`src/rtl/handshake_rr_merge_pkg.sv`:
```
// handshake_rr_merge_pkg: default sizes and shared types for the round-robin merge
package handshake_rr_merge_pkg;
  localparam int DEF_N_PORTS = 3;
  localparam int DEF_WIDTH = 4;
  localparam int DEF_CNT_W = 8;
  typedef logic [$clog2(DEF_N_PORTS)-1:0] src_idx_t;
  typedef logic [DEF_WIDTH-1:0] payload_t;
endpackage

```
`src/rtl/handshake_rr_merge_rr_arbiter.sv`:
```
// rr_arbiter: round-robin grant over req starting at ptr (clk, rst, req, advance -> grant one-hot, idx, ptr)
module rr_arbiter
  import handshake_rr_merge_pkg::*;
#(
  parameter int N_PORTS = DEF_N_PORTS,
  localparam int IW = $clog2(N_PORTS)
) (
  input  logic clk,
  input  logic rst,
  input  logic [N_PORTS-1:0] req,
  input  logic advance,
  output logic [N_PORTS-1:0] grant,
  output logic [IW-1:0] idx,
  output logic [IW-1:0] ptr
);
  logic [IW-1:0] cand;
  logic found;
  always_comb begin
    grant = '0;
    idx = '0;
    cand = '0;
    found = 1'b0;
    for (int k = 0; k < N_PORTS; k++) begin
      cand = IW'((int'(ptr) + k) % N_PORTS);
      if (!found && req[cand]) begin
        found = 1'b1;
        idx = cand;
        grant[cand] = 1'b1;
      end
    end
  end
  always_ff @(posedge clk) begin
    if (rst) ptr <= '0;
    else if (advance) ptr <= (idx == IW'(N_PORTS - 1)) ? '0 : idx + 1'b1;
  end
endmodule

```
`src/rtl/handshake_rr_merge.sv`:
```
// handshake_rr_merge: round-robin merge of N ready/valid producers into one registered channel (CLK, RESET, in_valid/in_ready/in_data -> out_valid/out_ready/out_data/out_src, xfer_count); HANDSHAKE_RR_MERGE_SVA_EN adds assertions
module handshake_rr_merge
  import handshake_rr_merge_pkg::*;
#(
  parameter int N_PORTS = DEF_N_PORTS,
  parameter int WIDTH = DEF_WIDTH,
  parameter int CNT_W = DEF_CNT_W,
  localparam int IW = $clog2(N_PORTS)
) (
  input  logic CLK,
  input  logic RESET,
  input  logic [N_PORTS-1:0] in_valid,
  output logic [N_PORTS-1:0] in_ready,
  input  logic [WIDTH-1:0] in_data [N_PORTS-1:0],
  output logic out_valid,
  input  logic out_ready,
  output logic [WIDTH-1:0] out_data,
  output logic [IW-1:0] out_src,
  output logic [CNT_W-1:0] xfer_count
);
  logic load, any;
  logic [N_PORTS-1:0] grant;
  logic [IW-1:0] idx, ptr;
  assign load = !out_valid || out_ready;
  assign any = |grant;
  assign in_ready = (load && !RESET) ? grant : '0;
  rr_arbiter #(.N_PORTS(N_PORTS)) u_arb (
    .clk(CLK),
    .rst(RESET),
    .req(in_valid),
    .advance(load && any),
    .grant(grant),
    .idx(idx),
    .ptr(ptr)
  );
  always_ff @(posedge CLK) begin
    if (RESET) begin
      out_valid <= 1'b0;
      out_data <= '0;
      out_src <= '0;
      xfer_count <= '0;
    end else begin
      if (out_valid && out_ready && xfer_count != '1) xfer_count <= xfer_count + 1'b1;
      if (load) begin
        out_valid <= any;
        if (any) begin
          out_data <= in_data[idx];
          out_src <= idx;
        end
      end
    end
  end
`ifdef HANDSHAKE_RR_MERGE_SVA_EN
  logic [N_PORTS*N_PORTS-1:0] hist;
  logic [N_PORTS-1:0] seen;
  always_ff @(posedge CLK) hist <= RESET ? '0 : {hist[N_PORTS*(N_PORTS-1)-1:0], in_ready};
  always_comb begin
    seen = '0;
    for (int k = 0; k < N_PORTS; k++) seen = seen | hist[k*N_PORTS +: N_PORTS];
  end
  a_onehot: assert property (@(posedge CLK) disable iff (RESET) $onehot0(in_ready));
  a_hold: assert property (@(posedge CLK) disable iff (RESET)
    out_valid && !out_ready |=> out_valid && $stable(out_data) && $stable(out_src));
  a_cnt: assert property (@(posedge CLK) disable iff (RESET)
    !$past(RESET) |-> xfer_count >= $past(xfer_count));
  for (genvar i = 0; i < N_PORTS; i++) begin : g_rv
    a_rv: assert property (@(posedge CLK) disable iff (RESET) in_ready[i] |-> in_valid[i]);
  end
  c_all: cover property (@(posedge CLK) disable iff (RESET) &seen);
`else
`endif
endmodule

```
`config.mk`:
```
export PLATFORM = ihp-sg13g2
export DESIGN_NAME = handshake_rr_merge
export DESIGN_NICKNAME = d
export VERILOG_FILES = /design/src/rtl/handshake_rr_merge_pkg.sv /design/src/rtl/handshake_rr_merge_rr_arbiter.sv /design/src/rtl/handshake_rr_merge.sv
export SDC_FILE = /design/constraint.sdc
export NUM_CORES = 1
export LEC_CHECK = 0
export BUFFER_PORTS_ARGS = -buffer_cell sg13g2_buf_4
export CAP_MARGIN = 30
export CORE_ASPECT_RATIO = 1.25
export CORE_MARGIN = 22
export CORE_UTILIZATION = 35
export CTS_CLUSTER_DIAMETER = 120
export DETAILED_ROUTE_END_ITERATION = 7
export PLACE_DENSITY = 0.61
export SLEW_MARGIN = 15
export SYNTH_ARGS = -nofsm -noshare
export SYNTH_HDL_FRONTEND = slang
export SYNTH_HIERARCHICAL = 1
export SYNTH_SLANG_ARGS = --single-unit
```
`constraint.sdc`:
```
create_clock -name CLK -period 1.5 [get_ports CLK]
set_input_delay 0.15 -clock CLK [delete_from_list [all_inputs] [get_ports CLK]]
set_output_delay 0.15 -clock CLK [all_outputs]
set_load 0.02 [all_outputs]
```
==> reports/metrics.csv, run 1 <==
stage;metric;value;unit
outcome;status;complete, no violations;
logic_synthesis;post-synthesis xor/xnor area fraction;0;%
drt;DR DRC count;0;
logic_synthesis;Yosys warning count;4;
floorplan;Die Wd;109;um
drt;Iteration-0 DRC Markers;77;
hold_path;Hold Crit Start;in_data[9];
finish;fill count;311;
setup_path;critical path type;reg2reg;
logic_synthesis;simple-gate share of the synthesized area;26.0;%
floorplan;core area;5140;um^2
setup_path;CP Max Fanout;8;
sta;Slew Limit Fails;0;
grt;vias in the first global route;1049;
sta;endpoints failing setup;0;
clocking;Clock Tree Buf Depth;2;
power_and_ir_drop;PwrDens;433;nW/um^2
floorplan;die area;13700;um^2
setup_path;endpoint class of the critical path;flop;
placement;hpwl dp;3360;um
logic_synthesis;Synth Flop Type;dfrbpq_1;
floorplan;I/O pins;36;
finish;commonest cells after routing, fill and taps aside;40 x buf_4, 20 x inv_1, 17 x dfrbpq_1, 17 x tiehi, 10 x a21oi_1;
drt;WL final;4150;um
flow_run;Max Cap Viol;0;
logic_synthesis;sequential fraction of the synthesis area;44.6;%
sta;setup repair after global routing missed its margin;no;
logic_synthesis;post-synthesis compound-gate area fraction;18.1;%
sta;Setup Skew;0.00548;ns
sta;Worst-Margin Slew;0.302;ns
hold_path;hold path depth;3;
clocking;CTS tree;done;
setup_path;Reg-to-Reg End;u_arb/ptr[1];
floorplan;Initial Util;36.3;%
clocking;Post-CTS Hold Fix Bufs;0;
sta;max-fanout violation count;0;
setup_path;critical path required time;1.57;ns
drt;First-pass DRT Iterations;4;
grt;Total GRT Usage;4.50;%
logic_synthesis;Yosys cell types;25;
finish;Layout area overhead;38.8;%
grt;GRT Residual Overflow;0;
floorplan;die span in y;126;um
drt;via count;1047;
setup_path;r2r startpoint;u_arb/ptr[0];
setup_path;crit path launch type;flop;
sta;setup tns final;0;ns
grt;first-pass GRT wire length;6700;um
clocking;post-CTS setup buffers;0;
clocking;clock latency at the later pin of the worst-skew pair;0.19;ns
sta;final hold vios;0;
floorplan;Std-Cell Rows;21;
logic_synthesis;Post-Syn Area;1870;um^2
clocking;clock root buffer master;buf_4;
grt;antenna violations before repair;0;
finish;Nets;200;
logic_synthesis;Yosys reg bits;17;
sta;Final Cycle Share;90.2;%
power_and_ir_drop;Pleak;174;nW
setup_path;R2R cell count;8;
drt;antenna-violating nets left;0;
finish;commonest non-fill, non-tap cell in the layout;buf_4;
drt;Wirelength per Cell;22.7;um
grt;largest net degree at the start of global routing;9;
power_and_ir_drop;VDD IR-drop max;3.43;mV
finish;final core utilization;50.3;%
setup_path;WP data arrival;1.43;ns
hold_path;type of the tightest min-delay check;in2reg;
clocking;# clock sinks;17;
clocking;Clock Pin Slew Worst Setup and Hold Paths;0.04;ns
sta;Slew HR;87.9;%
logic_synthesis;largest family of logic cells by synthesized area;simple AND/OR/NAND/NOR gates;
placement;Port Buffers;35;
sta;Tmin final;1.35;ns
drt;vias per inst;5.72;
setup_path;R2R setup slack;0.15;ns
clocking;post-CTS resize count;0;
logic_synthesis;post-synthesis cell count;123;
clocking;H-tree depth;2;
hold_path;sink of the worst hold path;out_data[1];
finish;diode count;0;
finish;share of cells above drive strength 1;23.5;%
clocking;CTS buffer count;5;
placement;routability cong.;0.509;
sta;f_max;739;MHz
logic_synthesis;multiplexer share of the synthesized area;3.89;%
floorplan;Tapcells;0;
logic_synthesis;Mapped Avg Cell Area;15.2;um^2
[Yosys cell counts, types with 4 or more instances]
library cell  instances  area, um^2
nand3_1               4        36.3
nand2_1               5        36.3
a221oi_1              9         131
o21ai_1               9        81.6
nand2b_1              5        45.4
dfrbpq_1             17         833
and4_1                4        58.1
nor2_1                4        29.0
nor2b_1               4        36.3
inv_1                17        92.5
mux2_1                4        72.6
a21oi_1              11        99.8
and2_1                4        36.3
nor3_1                6        54.4
[worst max-delay path by stage]
stage | start | endpoint | slack (ns) | cells after the start
3_3_place_gp | u_arb/ptr[1] | u_arb/ptr[1] | 0.23 | 8
3_5_place_dp | u_arb/ptr[0] | u_arb/ptr[1] | 0.15 | 8
5_1_grt | u_arb/ptr[0] | u_arb/ptr[1] | 0.04 | 8
2_1_floorplan | u_arb/ptr[1] | u_arb/ptr[1] | 0.30 | 8
4_1_cts | u_arb/ptr[0] | u_arb/ptr[1] | 0.12 | 8
6_report | u_arb/ptr[0] | u_arb/ptr[1] | 0.15 | 8
[registers in the layout, indices dropped and copies added, names as in the netlist]
signal / count
out_valid: 1
out_data: 4
xfer_count: 8
u_arb/ptr: 2
out_src: 2
[power breakdown]
group / total [mW] / switching (mW) / internal (mW)
registers: 0.672 / 0.0185 / 0.654
logic: 0.204 / 0.102 / 0.102
clock network: 0.246 / 0.117 / 0.128
total: 1.12 / 0.238 / 0.884
[through the flow]
| stage | instance area, um^2 | worst slack, ns | power [mW] | std cells | hold slack [ns] |
|---|---|---|---|---|---|
| 2_1_floorplan | 1970 | 0.295 | 0.789 | 138 | 0.209 |
| 3_3_place_gp | 2490 | 0.233 | 0.880 | 175 | 0.307 |
| 3_5_place_dp | 2490 | 0.147 | 0.883 | 175 | 0.304 |
| 4_1_cts | 2580 | 0.124 | 1.13 | 183 | 0.133 |
| 5_1_grt | 2590 | 0.0380 | 1.17 | 183 | 0.138 |
| 6_report | 2590 | 0.147 | 1.12 | 183 | 0.139 |
[area by class of cell]
class	count	area, um^2	share of cell area [%]
Sequential cell	17	833	32.2
Timing Repair Buffer	41	552	21.3
Multi-Input combinational cell	83	900	34.8
Clock inverter	3	16.3	0.631
Inverter	17	92.5	3.57
Clock buffer	5	72.6	2.80
Tie cell	17	123	4.77
[cells by family after synthesis]
family | Yosys count
AOI/OAI and AO/OA | 31
buffers and inverters | 21
DFF | 17
muxes | 4
other | 2
and+or+nand+nor | 48
[critical path, stage by stage, from the launching register on]
cell and delay [ns]:
dfrbpq_1 0.23, nor2b_1 0.06, o21ai_1 0.12, and3_1 0.28
nor3_2 0.10, nand2b_1 0.11, inv_1 0.09, and4_1 0.15
a21o_1 0.10
[routing by layer]
metal | wire length (um) | track usage [%]
Metal4 | 73 | 0
Metal2 | 2460 | 12.5
Metal5 | 0 | 0
Metal3 | 1620 | 6.33
Note: power is estimated with default switching activity, not from simulation.
==> run 2, diff against run 1 <==
Settings changed: CELL_PAD_IN_SITES_DETAIL_PLACEMENT set to 1, CELL_PAD_IN_SITES_GLOBAL_PLACEMENT set to 2, CORE_UTILIZATION 35 to 32, PLACE_DENSITY 0.61 to 0.84.
==> run 2 against run 1 <==
Combinational power is essentially flat. Utilization shrank 4.6 points. Clock skew grew 0.0030 ns. Setup slack gained 0.0015 ns. Routed wire length grew 13%. Global-route usage grew 0.26 points. Sequential power is essentially flat. Highest routed layer unchanged.
==> reports/metrics.csv, run 2 (synthesis gave the netlist of run 1 again) <==
stage;metric;value;unit
outcome;status;complete, no violations;
sta;Slew Limit Fails;0;
finish;share of cells above drive strength 1;22.8;%
sta;setup tns final;0;ns
grt;first-pass GRT wire length;7260;um
clocking;# clock sinks;17;
power_and_ir_drop;VDD IR-drop max;2.04;mV
finish;Most flops, register;xfer_count;
sta;endpoints failing setup;0;
setup_path;crit path launch type;flop;
floorplan;I/O pins;36;
floorplan;Initial Util;32.9;%
power_and_ir_drop;Pleak;187;nW
drt;WL final;4710;um
finish;biggest regs;xfer_count x8, out_data x4;
sta;Worst-Margin Slew;0.322;ns
floorplan;core area;5670;um^2
floorplan;Std-Cell Rows;22;
floorplan;Tapcells;0;
sta;Tmin final;1.35;ns
drt;Wirelength per Cell;25.6;um
drt;vias per inst;5.55;
clocking;CTS tree;done;
setup_path;CP Max Fanout;6;
drt;via count;1022;
clocking;post-CTS resize count;0;
grt;antenna violations before repair;0;
finish;Layout area overhead;38.9;%
finish;FF/Latch Area;833;um^2
setup_path;cell breakdown of the critical path;nand2b_1 > a21o_1 > a21oi_1 > nor3_2 > nand2b_1 > inv_1 > and4_1 > a21o_1;
finish;commonest non-fill, non-tap cell in the layout;buf_4;
placement;routability cong.;0.492;
sta;max-fanout violation count;0;
drt;Iteration-0 DRC Markers;80;
grt;Total GRT Usage;4.76;%
setup_path;critical path type;reg2reg;
setup_path;CP peak stage delay;0.23;ns
drt;wire length on Metal2;2960;um
setup_path;critical path's slowest cell;dfrbpq_1;
finish;Finished Cell Area;2590;um^2
clocking;CTS buffer count;5;
sta;Slew HR;87.2;%
finish;area of the multi-input gates;895;um^2
drt;Metal4 WL;25;um
power_and_ir_drop;PwrDens;435;nW/um^2
sta;Final Cycle Share;90.1;%
clocking;post-CTS setup buffers;0;
clocking;clock latency at the later pin of the worst-skew pair;0.19;ns
sta;f_max;740;MHz
finish;Nets;201;
floorplan;die area;14500;um^2
finish;commonest cells after routing, fill and taps aside;40 x buf_4, 20 x inv_1, 17 x dfrbpq_1, 17 x tiehi, 11 x a21oi_1;
drt;antenna-violating nets left;0;
sta;final hold vios;0;
grt;vias in the first global route;1078;
clocking;clock root buffer master;buf_4;
placement;hpwl dp;3880;um
sta;setup repair after global routing missed its margin;no;
clocking;H-tree depth;2;
floorplan;Die Wd;112;um
clocking;Clock Tree Buf Depth;2;
hold_path;type of the tightest min-delay check;in2reg;
grt;GRT Residual Overflow;0;
setup_path;critical path required time;1.57;ns
clocking;Clock Pin Slew Worst Setup and Hold Paths;0.05;ns
clocking;Post-CTS Hold Fix Bufs;0;
placement;Port Buffers;35;
sta;Setup Skew;0.00849;ns
setup_path;WP data arrival;1.42;ns
finish;diode count;0;
finish;Post-Layout Cell Count;184;
placement;DP Cell Count;176;
flow_run;Max Cap Viol;0;
drt;DR DRC count;0;
placement;DP Area;2500;um^2
setup_path;endpoint class of the critical path;flop;
finish;fill count;416;
grt;largest net degree at the start of global routing;9;
floorplan;die span in y;129;um
drt;Metal3 WL;1730;um
sta;worst hold slack;0.136;ns
drt;First-pass DRT Iterations;4;
finish;max reg flops;8;
-- run 2: metal layers --
| layer | track usage (%) | part of all wire, % | vias up |
|---|---|---|---|
| Metal1 | - | - | 559 |
| Metal3 | 6.39 | 37 | 6 |
| Metal5 | 0 | 0 | - |
| Metal4 | 0 | 0.53 | 0 |
| Metal2 | 13.7 | 63 | 457 |
-- run 2: critical path, delay by kind of cell (launching register included) --
kind                   cells  cell delay, ns
AND/OR/NAND/NOR            4            0.46
AO/OA/AOI/OAI              3            0.45
flip-flops                 1            0.23
buffers and inverters      1            0.09
-- run 2: through the flow --
| step | utilization, % | total power [mW] | setup WS (ns) |
|---|---|---|---|
| 6_report | 45.7 | 1.13 | 0.149 |
| 5_1_grt | 45.7 | 1.18 | 0.0247 |
| 4_1_cts | 45.7 | 1.14 | 0.135 |
| 3_3_place_gp | 44.1 | 0.884 | 0.210 |
| 2_1_floorplan | - | 0.789 | 0.295 |
| 3_5_place_dp | 44.1 | 0.890 | 0.138 |
-- run 2: layout make-up --
class,instances,share of cell area [%]
inverters,17,3.57
multi-input cells,83,34.5
flip-flops and latches,17,32.1
clock inverters,3,0.630
clock buffers,5,2.80
tie cells,17,4.76
repair buffers,42,21.6
-- run 2: path summary, 6_finish.rpt --
check	from	endpoint	slack [ns]	depth (start not counted)
worst min register to register	out_data[0]	out_data[0]	0.32	2
worst min-delay path	in_data[11]	out_data[3]	0.14	3
worst max register to register	u_arb/ptr[0]	u_arb/ptr[1]	0.15	8
worst max-delay path	u_arb/ptr[0]	u_arb/ptr[1]	0.15	8
-- run 2: report_power, final --
| group | switching [mW] | internal, mW |
|---|---|---|
| Sequential | 0.0201 | 0.654 |
| Combinational | 0.104 | 0.103 |
| Clock | 0.119 | 0.129 |
==> run 3, diff against run 2 <==
Settings changed: PLACE_DENSITY 0.84 to 0.83, SYNTH_HIERARCHICAL 1 to unset.
==> run 3 against run 2 <==
Combinational power is 17% lower. Non-clock buffer count is 4 lower. Routed wire length is 1.9% higher. Utilization is 2.7 points lower. Power is 11% lower. Design area is 1.2% higher. Register-to-register slack better by 0.37 ns. Maximum frequency is 12% higher. Critical path type is now reg2out. Largest cell class unchanged.
==> reports/metrics.csv, run 3 <==
stage;metric;value;unit
outcome;status;complete, no violations;
logic_synthesis;post-synthesis xor/xnor area fraction;0;%
power_and_ir_drop;Final Power;1.01;mW
sta;Final WS setup;0.289;ns
drt;Iteration-0 DRC Markers;37;
floorplan;die area;15100;um^2
clocking;CTS buffer count;5;
grt;first-pass GRT wire length;7390;um
clocking;post-CTS resize count;0;
setup_path;WP data arrival;1.06;ns
floorplan;Std-Cell Rows;23;
grt;Total GRT Usage;4.55;%
hold_path;type of the tightest min-delay check;in2reg;
setup_path;critical path type;reg2out;
drt;WL final;4800;um
clocking;Clock Pin Slew Worst Setup and Hold Paths;0.04;ns
power_and_ir_drop;Pleak;213;nW
power_and_ir_drop;VDD IR-drop max;4.08;mV
grt;largest net degree at the start of global routing;9;
clocking;Post-CTS Hold Fix Bufs;0;
sta;final hold vios;0;
drt;First-pass DRT Iterations;4;
logic_synthesis;simple-gate share of the synthesized area;32.3;%
clocking;CTS tree;done;
finish;Layout area overhead;32.1;%
logic_synthesis;Yosys cell types;28;
drt;vias per inst;5.74;
drt;via count;1074;
finish;max reg flops;8;
flow_run;Max Cap Viol;0;
logic_synthesis;Commonest cells post-synth;16 x dfrbpq_1, 14 x nor2_1, 11 x nor2b_1;
clocking;clock latency at the later pin of the worst-skew pair;0.18;ns
sta;Tmin final;1.21;ns
logic_synthesis;Mapped Avg Cell Area;14.8;um^2
clocking;Clock Tree Buf Depth;2;
grt;vias in the first global route;1138;
logic_synthesis;Yosys reg bits;16;
sta;Worst-Margin Slew;0.237;ns
sta;Final Cycle Share;80.7;%
finish;commonest cells after routing, fill and taps aside;40 x buf_4, 16 x dfrbpq_1, 16 x tiehi, 14 x nor2_1, 11 x nor2b_1;
sta;Setup Skew;0.00184;ns
floorplan;I/O pins;36;
setup_path;Reg-to-Reg End;out_data[0];
placement;routability cong.;0.499;
logic_synthesis;leading cell type by number of instances after synthesis;dfrbpq_1;
setup_path;CP Max Fanout;8;
drt;antenna-violating nets left;0;
logic_synthesis;post-synthesis cell count;134;
hold_path;sink of the worst hold path;out_src[1];
placement;DP Area;2550;um^2
floorplan;Tapcells;0;
setup_path;critical path required time;1.35;ns
finish;diode count;0;
sta;Slew Limit Fails;0;
placement;hpwl dp;4150;um
clocking;H-tree depth;2;
logic_synthesis;post-synthesis compound-gate area fraction;16.3;%
power_and_ir_drop;PwrDens;384;nW/um^2
setup_path;R2R cell count;4;
finish;Nets;207;
sta;max-fanout violation count;0;
logic_synthesis;largest family of logic cells by synthesized area;simple AND/OR/NAND/NOR gates;
clocking;post-CTS setup buffers;0;
finish;Finished Cell Area;2620;um^2
floorplan;core area;6090;um^2
finish;commonest non-fill, non-tap cell in the layout;buf_4;
logic_synthesis;Yosys top cell by area;dfrbpq_1;
logic_synthesis;top area cells in the synthesized netlist;dfrbpq_1 39%, mux2_1 6.4%, nor2_1 5.1%;
setup_path;crit path launch type;flop;
sta;Slew HR;90.5;%
floorplan;Initial Util;32.6;%
logic_synthesis;sequential fraction of the synthesis area;39.5;%
grt;GRT Residual Overflow;0;
finish;biggest regs;xfer_count x8, out_data x4, u_arb.ptr x2;
sta;setup tns final;0;ns
sta;setup repair after global routing missed its margin;no;
logic_synthesis;Synth Flop Type;dfrbpq_1;
finish;share of cells above drive strength 1;25.1;%
grt;antenna violations before repair;0;
finish;final core utilization;43.0;%
sta;endpoints failing setup;0;
placement;Port Buffers;35;
drt;DR DRC count;0;
finish;Most flops, register;xfer_count;
logic_synthesis;Post-Syn Area;1980;um^2
placement;pre-CTS setup slack;0.479;ns
logic_synthesis;Yosys warning count;1;
floorplan;Die Wd;114;um
drt;Wirelength per Cell;25.7;um
logic_synthesis;Synth top area share;39.5;%
setup_path;endpoint class of the critical path;primary output;
hold_path;hold path depth;2;
hold_path;Hold Crit Start;RESET;
floorplan;die span in y;132;um
finish;fill count;455;
setup_path;R2R setup slack;0.52;ns
clocking;# clock sinks;16;
setup_path;r2r startpoint;u_arb.ptr[1];
clocking;clock root buffer master;buf_4;
logic_synthesis;multiplexer share of the synthesized area;6.40;%
sta;f_max;826;MHz
==> run 3: cell families (layout without fill, tap and decap cells) <==
logic type	count (synthesis)	in the layout
buffers and inverters	10	48
AO/OA/AOI/OAI	30	30
flip-flops	16	16
other	1	16
multiplexers	7	7
AND/OR/NAND/NOR	70	70
==> run 3: worst max-delay path by stage <==
| stage | startpoint | endpoint | depth (start not counted) |
|---|---|---|---|
| 3_3_place_gp | in_valid[2] | in_ready[2] | 6 |
| 5_1_grt | u_arb.ptr[1] | in_ready[2] | 4 |
| 3_5_place_dp | in_valid[2] | in_ready[2] | 6 |
| 4_1_cts | u_arb.ptr[1] | in_ready[2] | 4 |
| 6_report | u_arb.ptr[1] | in_ready[2] | 4 |
| 2_1_floorplan | out_valid | xfer_count[5] | 4 |
==> run 3: critical path, cell delays in order (launching register included) <==
cell	delay, ns
dfrbpq_1	0.25
nor2b_2	0.21
nand2_1	0.18
a21oi_1	0.11
buf_4	0.12
==> run 3: power by group <==
group	internal [mW]	switching, mW
logic	0.0830	0.0879
registers	0.604	0.0117
clock network	0.122	0.0996
total	0.809	0.199
==> run 3: routing by layer <==
metal | routed length [um] | vias up | global-route usage, %
Metal3 | 1890 | 12 | 6.17
Metal5 | 0 | - | 0
Metal4 | 89 | 0 | 0
Metal2 | 2820 | 487 | 12.8
Metal1 | - | 575 | -
==> run 3: metrics by stage <==
step / hold slack (ns) / instances
3_5_place_dp: 0.299 / 182
6_report: 0.131 / 187
3_3_place_gp: 0.293 / 182
4_1_cts: 0.127 / 187
5_1_grt: 0.125 / 187
2_1_floorplan: 0.283 / 149
==> run 3: layout make-up <==
cell class,count,area (um^2),share of cell area (%)
tie cells,16,116,4.43
multi-input cells,107,1090,41.6
clock buffers,5,72.6,2.77
flip-flops and latches,16,784,29.9
inverters,5,27.2,1.04
repair buffers,38,532,20.3
